<file path="config.mk">
export PLATFORM = asap7
export DESIGN_NAME = brent_kung_adder16
export DESIGN_NICKNAME = d
export VERILOG_FILES = /design/src/rtl/brent_kung_adder16_pkg.sv /design/src/rtl/bk_gp_cell.sv /design/src/rtl/brent_kung_adder16.sv
export SDC_FILE = /design/constraint.sdc
export NUM_CORES = 1
export LEC_CHECK = 0
export ABC_AREA = 1
export BUFFER_PORTS_ARGS = -buffer_cell BUFx2_ASAP7_75t_R
export CAP_MARGIN = 20
export CORE_MARGIN = 0.75
export CORE_UTILIZATION = 25
export CORNER = BC
export CTS_CLUSTER_SIZE = 24
export DETAILED_ROUTE_END_ITERATION = 8
export RECOVER_POWER = 50
export SLEW_MARGIN = 20
export SYNTH_ARGS = -nofsm -noshare
export SYNTH_HDL_FRONTEND = slang
export SYNTH_HIERARCHICAL = 1
export SYNTH_MINIMUM_KEEP_SIZE = 0
export SYNTH_SLANG_ARGS = --single-unit
</file>
<file path="constraint.sdc">
# times in ps, capacitances in fF
create_clock -name clk -period 245 [get_ports clk]
set_input_delay 61.25 -clock clk [delete_from_list [all_inputs] [get_ports clk]]
set_output_delay 61.25 -clock clk [all_outputs]
set_load 2 [all_outputs]
</file>
<file path="src/rtl/brent_kung_adder16_pkg.sv">
// Shared constants and a behavioural reference sum for the 16-bit Brent-Kung adder.
package brent_kung_adder16_pkg;

  localparam int DEF_WIDTH = 16;
  localparam int LOG2W     = $clog2(DEF_WIDTH);

  // Plain-arithmetic {Cout,SUM} for the default width.
  function automatic logic [DEF_WIDTH:0] bk_ref(input logic [DEF_WIDTH-1:0] x,
                                                input logic [DEF_WIDTH-1:0] y,
                                                input logic                 cin);
    return {1'b0, x} + {1'b0, y} + {{DEF_WIDTH{1'b0}}, cin};
  endfunction

endpackage

</file>
<file path="src/rtl/bk_gp_cell.sv">
// Black prefix cell: (go,po) = (gi | pi&gj, pi&pj). Used as a gray cell when po is ignored.
module bk_gp_cell (
  input  logic gi,
  input  logic pi,
  input  logic gj,
  input  logic pj,
  output logic go,
  output logic po
);

  assign go = gi | (pi & gj);
  assign po = pi & pj;

endmodule

</file>
<file path="src/rtl/brent_kung_adder16.sv">
// Brent-Kung parallel-prefix adder with carry-in folded into bit 0 and a registered result.
module brent_kung_adder16
  import brent_kung_adder16_pkg::*;
#(
  parameter int WIDTH = DEF_WIDTH
) (
  input  logic             clk,
  input  logic             rst_n,
  input  logic [WIDTH-1:0] X,
  input  logic [WIDTH-1:0] Y,
  input  logic             Cin,
  output logic             Cout,
  output logic [WIDTH-1:0] SUM
);

  localparam int L = $clog2(WIDTH);

  logic [WIDTH-1:0]        g0, p0;
  logic [L:0][WIDTH-1:0]   g_up, p_up;
  logic [L-1:0][WIDTH-1:0] g_dn, p_dn;
  logic [WIDTH-1:0]        carry;
  logic [WIDTH-1:0]        sum_d, sum_q;
  logic                    cout_d, cout_q;
  logic                    unused_p;

  assign g0 = X & Y;
  assign p0 = X ^ Y;

  assign g_up[0] = {g0[WIDTH-1:1], g0[0] | (p0[0] & Cin)};
  assign p_up[0] = p0;

  // Up-sweep: at level k, nodes with (i+1) a multiple of 2^k absorb the span below them.
  for (genvar k = 1; k <= L; k++) begin : g_up_lvl
    for (genvar i = 0; i < WIDTH; i++) begin : g_up_bit
      if (((i + 1) % (1 << k)) == 0) begin : g_cell
        bk_gp_cell u_cell (
          .gi(g_up[k-1][i]),
          .pi(p_up[k-1][i]),
          .gj(g_up[k-1][i-(1<<(k-1))]),
          .pj(p_up[k-1][i-(1<<(k-1))]),
          .go(g_up[k][i]),
          .po(p_up[k][i])
        );
      end else begin : g_pass
        assign g_up[k][i] = g_up[k-1][i];
        assign p_up[k][i] = p_up[k-1][i];
      end
    end
  end

  assign g_dn[0] = g_up[L];
  assign p_dn[0] = p_up[L];

  // Down-sweep: fill the mid-span prefixes from the completed power-of-two prefixes.
  for (genvar j = 1; j < L; j++) begin : g_dn_lvl
    localparam int H = 1 << (L - j - 1);
    for (genvar i = 0; i < WIDTH; i++) begin : g_dn_bit
      if ((((i + 1) % (2 * H)) == H) && ((i + 1) >= 3 * H)) begin : g_cell
        bk_gp_cell u_cell (
          .gi(g_dn[j-1][i]),
          .pi(p_dn[j-1][i]),
          .gj(g_dn[j-1][i-H]),
          .pj(p_dn[j-1][i-H]),
          .go(g_dn[j][i]),
          .po(p_dn[j][i])
        );
      end else begin : g_pass
        assign g_dn[j][i] = g_dn[j-1][i];
        assign p_dn[j][i] = p_dn[j-1][i];
      end
    end
  end

  assign unused_p = ^p_dn[L-1];

  assign carry  = {g_dn[L-1][WIDTH-2:0], Cin};
  assign sum_d  = p0 ^ carry;
  assign cout_d = g_dn[L-1][WIDTH-1];

  always_ff @(posedge clk or negedge rst_n) begin
    if (!rst_n) begin
      sum_q  <= '0;
      cout_q <= 1'b0;
    end else begin
      sum_q  <= sum_d;
      cout_q <= cout_d;
    end
  end

  assign SUM  = sum_q;
  assign Cout = cout_q;

endmodule

</file>
==> metrics.cfg, run 1 <==
[status]
status=finished, final reports clean

[grt]
track_usage_pct=3.67
grt_pass1_wl_um=508
grt_pass1_vias=1260
grt-ovfl-total=0
grt_max_degree=18

[drt]
drt-vias-per-instance=4.32
wl_um=287
wire_per_inst_um=1.01
dr_total_vias=1232
detail-route-antenna-nets=0
drc=0
drt_iter0_drc=7
dr.pass1.iters=2

[clock_tree]
numCtsBuffers=3
cts_htree_levels=1
clk_pin_slew_ps=21
cts_tree=done
cts_buffer_depth=2
cts.repair.resized=0
cts_setup_buffers=0
cts.sinks=17
cts-root-buf=BUFx2
cts.hold.buffers_added=0

[power_and_ir_drop]
sw_frac_of_total_pct=35.6
leakagePower_nw=14.5
p_comb_share_pct=49.7
p_sw_w=0.000129
powerDensity_nw_per_um2=13800
clkPwrFrac_pct=15.1
pwr-share-seq_pct=35.3
ir_worst_vdd_mv=1.99
totalPowerFinal_w=0.000363
intPower_w=0.000233

[critical_path]
worstPathArrival_ps=224
critPathKind=in2reg
cp_max_fo=2
end_kind=flip-flop
start_kind=primary input
worstPathRequired_ps=265

[place]
place_inst=281
gp_congestion=0.539
port_buffers=51
dp_hpwl_um=269

[sta]
period_share_pct=83.2
fin_crit_ps=204
setup_tns_ps=0
hold_viol=0
worst_slew_pin_slew_ps=55.0
rsz0062_at_grt=no
setup_viol=0
maxSlewViolCount=0
slew_headroom_pct=82.8
max_freq_mhz=4910
hold_slack_ps=32.4

[logic_synthesis]
syn-cell-area_um2=19.4
synth_area_per_cell_um2=0.133
synthCells=146
yosysWarnings=58

[floorplan]
row_count=32
fp.dieH_um=10.3
dieArea_um2=106
die_w_um=10.3
ios=52
core_area_um2=75.6
start_util_pct=25.6

[job]
cap_violations=0

[finish]
layout-drive-gt1-share_pct=57.0
n_antenna_cell=0
area_growth_syn_to_layout_pct=35.9
final_cells=285
nets=258

[worst_hold_path]
hp-class=in2async

## sequential cells by signal, summed over array words and instances (netlist names)
register  cells
Cout          1
SUM          16
## per-layer routing
layer	global-route usage (%)	routed length (um)
M6	0	0
M4	0.936	21
M7	0	0
M2	7.61	114
M3	7.11	130
M5	2.34	21
## worst max-delay path, cell delays in order
cell     delay (ps)
BUFx2            13
FAx1             16
INVx1            15
AOI21x1          12
INVx2             7
AOI21x1          10
INVx2             7
AOI21x1          10
INVx2             8
AOI21x1          11
INVx2             7
AOI21x1          10
INVx2             9
AOI21x1          11
INVx2             7
XOR2x1            8
## cells in the final DEF, fill, tap and decap left out, drive strengths merged
| master | count |
|---|---|
| AND2 | 26 |
| INV | 45 |
| DFFASRHQN | 17 |
| AOI21 | 26 |
| TIEHI | 17 |
| FA | 1 |
| BUF | 59 |
| XOR2 | 30 |
## worst max path at each step
stage,start,end,cells after the start
2_1_floorplan,Y[0],SUM[15]$_DFF_PN0_,15
3_5_place_dp,Y[0],SUM[15]$_DFF_PN0_,16
5_1_grt,Y[0],SUM[15]$_DFF_PN0_,16
6_report,Y[0],SUM[15]$_DFF_PN0_,16
4_1_cts,Y[0],SUM[15]$_DFF_PN0_,16
3_3_place_gp,Y[0],SUM[15]$_DFF_PN0_,16
## metrics by stage
stage,cell area (um^2),setup slack (ps),utilization (%)
after floorplan,20.1,6.87,-
after global placement,26.1,7.50,34.5
after detailed placement,26.1,4.89,34.5
after CTS,26.4,41.0,34.9
after global routing,26.3,34.6,34.8
final,26.3,41.3,34.8
## area by class of cell
| type | instances | area, um^2 |
|---|---|---|
| inverter | 45 | 2.35 |
| tie | 17 | 0.744 |
| timing repair buffer | 55 | 4.10 |
| multi-input combinational | 83 | 10.5 |
| sequential | 17 | 6.44 |
| tap | 64 | 1.87 |
| fill | 416 | 49.3 |
| clock buffer | 4 | 0.292 |
## power groups by stage
stage	Clock [W]	Sequential (W)	Combinational, W
2_1_floorplan	0	0.000131	0.000127
3_3_place_gp	0	0.000131	0.000182
3_5_place_dp	0	0.000131	0.000183
4_1_cts	0.0000573	0.000128	0.000183
5_1_grt	0.0000600	0.000129	0.000190
6_report	0.0000546	0.000128	0.000180
Note: power is estimated with default switching activity, not from simulation.
==> run 2: changes to the inputs <==
Clock period 245 ps to 180 ps, I/O delays scaled along.
==> metrics.cfg, run 2 (synthesis gave the netlist of run 1 again) <==
[finish]
regArea_um2=6.44  ; unchanged
multiInputGateArea_um2=10.7  ; was 10.5 um^2
fillCellCount=408  ; was 416
n_antenna_cell=0  ; unchanged
layout-drive-gt1-share_pct=61.7  ; was 57.0%
final_cell_mix=BUFx2, BUFx3, AOI21x1, INVx2, AND2x2  ; was BUFx2, AND2x2, AOI21x1, INVx2, INVx1
area_growth_syn_to_layout_pct=50.4  ; was 35.9%
final_common_cell=BUFx2  ; unchanged
nets=285  ; was 258
final_cells=312  ; was 285
largest_reg_flops=16  ; unchanged

[critical_path]
end_kind=flip-flop  ; unchanged
path_cells=BUFx4f > FAx1 > INVx1 > AOI21x1 > INVx2 > AOI21x1 > INVx2 > AOI21x1 > INVx2 > AOI21x1 > INVx2 > AOI21x1 > INVx2 > AOI21x1 > INVx2 > XOR2x1  ; was BUFx2 > FAx1 > INVx1 > AOI21x1 > INVx2 > AOI21x1 > INVx2 > AOI21x1 > INVx2 > AOI21x1 > INVx2 > AOI21x1 > INVx2 > AOI21x1 > INVx2 > XOR2x1
setup.worst_path.start=Cin  ; was Y[0]
path_depth=16  ; unchanged
path_buf_inv=8  ; unchanged
cp_max_fo=3  ; was 2
start_kind=primary input  ; unchanged
crit_family=buffers and inverters  ; unchanged
worstPathArrival_ps=198  ; was 224 ps
crit_end=SUM[15]$_DFF_PN0_  ; unchanged
worstPathRequired_ps=199  ; was 265 ps
critPathSlowestCell=FAx1  ; unchanged
critPathKind=in2reg  ; unchanged
cp_slowest_stage_delay_ps=14  ; was 16 ps

[floorplan]
fp.dieH_um=10.3  ; unchanged
row_count=32  ; unchanged
dieArea_um2=106  ; unchanged
start_util_pct=25.6  ; unchanged
die_w_um=10.3  ; unchanged
ios=52  ; unchanged
core_area_um2=75.6  ; unchanged

[sta]
maxSlewViolCount=0  ; unchanged
setup_tns_ps=0  ; unchanged
fin_crit_ps=179
setup_viol=0  ; unchanged
setup_ws_ps=0.537  ; was 41.3 ps
max_freq_mhz=5570
rsz0062_at_grt=yes  ; was no
slew_headroom_pct=83.3  ; was 82.8%
period_share_pct=99.7
worst_slew_pin_slew_ps=53.3  ; was 55.0 ps
hold_viol=0  ; unchanged

[place]
dp_hpwl_um=274  ; was 269 um
place_worst_setup_slack_ps=-43.0  ; was 4.89 ps
port_buffers=51  ; unchanged
gp_congestion=0.554  ; was 0.539
place_inst=304  ; was 281

[job]
cap_violations=0  ; unchanged

[status]
status=finished, final reports clean  ; unchanged

[clock_tree]
cts_htree_levels=1  ; unchanged
clk_pin_slew_ps=21  ; about the same
cts.hold.buffers_added=0  ; unchanged
cts.sinks=17  ; unchanged
numCtsBuffers=3  ; unchanged
cts_buffer_depth=2  ; unchanged
cts-root-buf=BUFx2  ; unchanged
cts_tree=done  ; unchanged

[drt]
detail-route-antenna-nets=0  ; unchanged
dr_total_vias=1300  ; was 1,232
wire_per_inst_um=0.913  ; was 1.01 um
drt-vias-per-instance=4.17  ; was 4.32
drc=0  ; unchanged
dr.pass1.iters=2  ; unchanged
wl_um=285  ; was 287 um
drt_iter0_drc=9  ; was 7

[grt]
grt_pass1_vias=1453  ; was 1,260
grt_pass1_wl_um=542  ; was 508 um
grt-ovfl-total=0  ; unchanged
track_usage_pct=3.75  ; was 3.67%
grt_max_degree=18  ; unchanged

[power_and_ir_drop]
powerDensity_nw_per_um2=18200  ; was 13,800 nW/um^2
totalPowerFinal_w=0.000530  ; was 0.000363 W
leakagePower_nw=16.9  ; was 14.5 nW
ir_worst_vdd_mv=2.69  ; was 1.99 mV

[worst_hold_path]
hp-class=in2async  ; unchanged

run 2: cell count changes in the layout (fill, tap and decap cells not counted):
cell / delta
AND2x2: -2
BUFx4f: +1
BUFx3: +34
AND2x4: +2
BUFx12f: +1
BUFx2: -9
run 2: area by class of cell:
cell class / instances / area share, %
inverter: 45 / 8.05
clock buffer: 4 / 1.00
tie: 17 / 2.55
multi-input combinational: 83 / 36.6
timing repair buffer: 82 / 23.3
tap: 64 / 6.40
sequential: 17 / 22.1
run 2: repair_timing:
action                                  4_1_cts  5_1_grt
pin swaps                                    14       10
setup buffers                                 3        1
endpoints found under the setup margin        6        6
gates resized for setup                       9        4
hold endpoints to repair                      0        0
run 2: metal layers:
layer  global-route usage (%)  vias to the layer above  routed length (um)
M1                          -                      584                   -
M2                       7.88                      634                 113
M3                       7.80                       56                 141
M4                      0.861                       26                  16
M5                       1.64                        0                  13
M6                          0                        0                   0
M7                          0                        -                   0
run 2: stage by stage:
stage	instance area [um^2]	hold WS, ps	util, %
finish	29.1	16.5	38.6
CTS	28.9	16.5	38.2
detailed placement	28.1	52.7	37.2
global placement	28.1	52.6	37.2
global route	29.1	15.7	38.6
floorplan	20.1	28.1	-
run 2: worst min-delay path by stage:
stage | startpoint | end | slack, ps | cells after the start
detailed placement | rst_n | SUM[3]$_DFF_PN0_ | 53 | 1
global placement | rst_n | SUM[3]$_DFF_PN0_ | 53 | 1
floorplan | rst_n | Cout$_DFF_PN0_ | 28 | 0
finish | rst_n | SUM[1]$_DFF_PN0_ | 17 | 1
CTS | rst_n | SUM[3]$_DFF_PN0_ | 16 | 1
global route | rst_n | SUM[3]$_DFF_PN0_ | 16 | 1
run 2: where the power goes:
part           total (W)  switching (W)  internal (W)  leakage, nW
combinational   0.000283       0.000129      0.000154         14.7
clock          0.0000724      0.0000426     0.0000297        0.174
sequential      0.000175     0.00000879      0.000166         2.02
==> run 3: changes to the inputs <==
==> constraint.sdc (replaced) <==
# times in ps, capacitances in fF
create_clock -name clk -period 180 [get_ports clk]
set_input_delay 27 -clock clk [delete_from_list [all_inputs] [get_ports clk]]
set_output_delay 27 -clock clk [all_outputs]
set_load 2 [all_outputs]
==> metrics.cfg, run 3 (synthesis gave the netlist of run 1 again) <==
[grt]
grt-ovfl-total=0  ; unchanged
grt_pass1_wl_um=563  ; was 542 um
track_usage_pct=3.99  ; was 3.75%
grt_pass1_vias=1379  ; was 1,453
grt_max_degree=18  ; unchanged

[drt]
wl_m2_um=123  ; was 113 um
detail-route-antenna-nets=0  ; unchanged
drt_iter0_drc=3  ; was 9
wire_per_inst_um=0.981  ; was 0.913 um
dr_total_vias=1321  ; was 1,300
drc=0  ; unchanged
wl_m4_um=22  ; was 16 um
drt-vias-per-instance=4.29  ; was 4.17
dr_wl_m3_um=136  ; was 141 um
top_layer_used=M5  ; unchanged
wl_um=302  ; was 285 um
dr.pass1.iters=2  ; unchanged

[finish]
n_antenna_cell=0  ; unchanged
area_growth_syn_to_layout_pct=46.1  ; was 50.4%
fillCellCount=427  ; was 408
layout-drive-gt1-share_pct=61.1  ; was 61.7%
nets=281  ; was 285
final_cell_mix=BUFx2, AND2x2, AOI21x1, INVx2, BUFx3  ; was BUFx2, BUFx3, AOI21x1, INVx2, AND2x2
multiInputGateArea_um2=10.5  ; was 10.7 um^2
design_area_um2=28.3  ; was 29.1 um^2
final_cells=308  ; was 312
final_common_cell=BUFx2  ; unchanged
largest_reg_flops=16  ; unchanged
regArea_um2=6.44  ; unchanged
utilization_pct=37.5  ; was 38.6%

[sta]
setup_viol=0  ; unchanged
period_share_pct=91.7  ; was 99.7%
slew_headroom_pct=82.9  ; was 83.3%
fin_crit_ps=165  ; was 179 ps
hold_viol=0  ; unchanged
max_freq_mhz=6060  ; was 5570 MHz
hold_slack_ps=10.5  ; was 16.5 ps
rsz0062_at_grt=no  ; was yes
worst_slew_pin_slew_ps=54.8  ; was 53.3 ps
maxSlewViolCount=0  ; unchanged

[floorplan]
die_w_um=10.3  ; unchanged
core_area_um2=75.6  ; unchanged
fp.dieH_um=10.3  ; unchanged
dieArea_um2=106  ; unchanged
ios=52  ; unchanged
row_count=32  ; unchanged
start_util_pct=25.6  ; unchanged

[critical_path]
critPathSlowestCell=FAx1  ; unchanged
worstPathRequired_ps=199  ; about the same
cp_slowest_stage_delay_ps=16  ; was 14 ps
critPathKind=in2reg  ; unchanged
setup.worst_path.start=Y[0]  ; was Cin
end_kind=flip-flop  ; unchanged
start_kind=primary input  ; unchanged
path_cells=BUFx2 > FAx1 > INVx1 > AOI21x1 > INVx2 > AOI21x1 > INVx2 > AOI21x1 > INVx2 > AOI21x1 > INVx2 > AOI21x1 > INVx2 > AOI21x1 > INVx2 > XOR2x1  ; was BUFx4f > FAx1 > INVx1 > AOI21x1 > INVx2 > AOI21x1 > INVx2 > AOI21x1 > INVx2 > AOI21x1 > INVx2 > AOI21x1 > INVx2 > AOI21x1 > INVx2 > XOR2x1
path_depth=16  ; unchanged
crit_family=buffers and inverters  ; unchanged
path_buf_inv=8  ; unchanged
crit_end=SUM[15]$_DFF_PN0_  ; unchanged
cp_max_fo=2  ; was 3
worstPathArrival_ps=184  ; was 198 ps

[worst_hold_path]
hp-class=in2reg  ; was in2async
hold_depth=3

[clock_tree]
cts.sinks=17  ; unchanged
cts_setup_buffers=0  ; was 3
numCtsBuffers=3  ; unchanged
clk_pin_slew_ps=21  ; about the same
cts-root-buf=BUFx2  ; unchanged
cts.repair.resized=0  ; was 9
cts_buffer_depth=2  ; unchanged
cts_tree=done  ; unchanged
cts.hold.buffers_added=1  ; was 0
cts_htree_levels=1  ; unchanged

[place]
dp_hpwl_um=287  ; was 274 um
place_inst=303  ; was 304
gp_congestion=0.537  ; was 0.554
port_buffers=51  ; unchanged
placed_cell_area_um2=28.0  ; was 28.1 um^2

[job]
cap_violations=0  ; unchanged

[power_and_ir_drop]
leakagePower_nw=16.0  ; was 16.9 nW
ir_worst_vdd_mv=2.71  ; was 2.69 mV
totalPowerFinal_w=0.000520  ; was 0.000530 W
powerDensity_nw_per_um2=18400  ; was 18,200 nW/um^2

[status]
status=finished, final reports clean  ; unchanged

run 3: layer usage:
metal	global-route usage (%)	up-vias
M5	2.23	0
M6	0	0
M3	7.51	58
M7	0	-
M2	8.58	661
M4	1.24	25
M1	-	577
run 3: cell type report:
type / count / share of cell area, %
clock buffers: 4 / 1.03
inverters: 45 / 8.29
multi-input cells: 83 / 37.2
flip-flops and latches: 17 / 22.8
well taps: 64 / 6.59
tie cells: 17 / 2.63
repair buffers: 78 / 21.5
run 3: per-stage QoR:
| step | setup WS (ps) | setup TNS, ps |
|---|---|---|
| floorplan | -23.3 | -37.7 |
| global placement | -19.2 | -104 |
| detailed placement | -21.2 | -118 |
| CTS | 13.9 | 0 |
| global route | 6.22 | 0 |
| finish | 15.0 | 0 |
run 3: worst min-delay path by stage:
stage / startpoint / endpoint
4_1_cts: Cin / SUM[0]$_DFF_PN0_
6_report: Cin / SUM[0]$_DFF_PN0_
3_3_place_gp: rst_n / SUM[3]$_DFF_PN0_
3_5_place_dp: rst_n / SUM[3]$_DFF_PN0_
2_1_floorplan: rst_n / Cout$_DFF_PN0_
5_1_grt: Cin / SUM[0]$_DFF_PN0_
run 3: power by group:
part	internal (W)	switching, W
Sequential	0.000166	0.00000851
Clock	0.0000297	0.0000430
Combinational	0.000144	0.000128
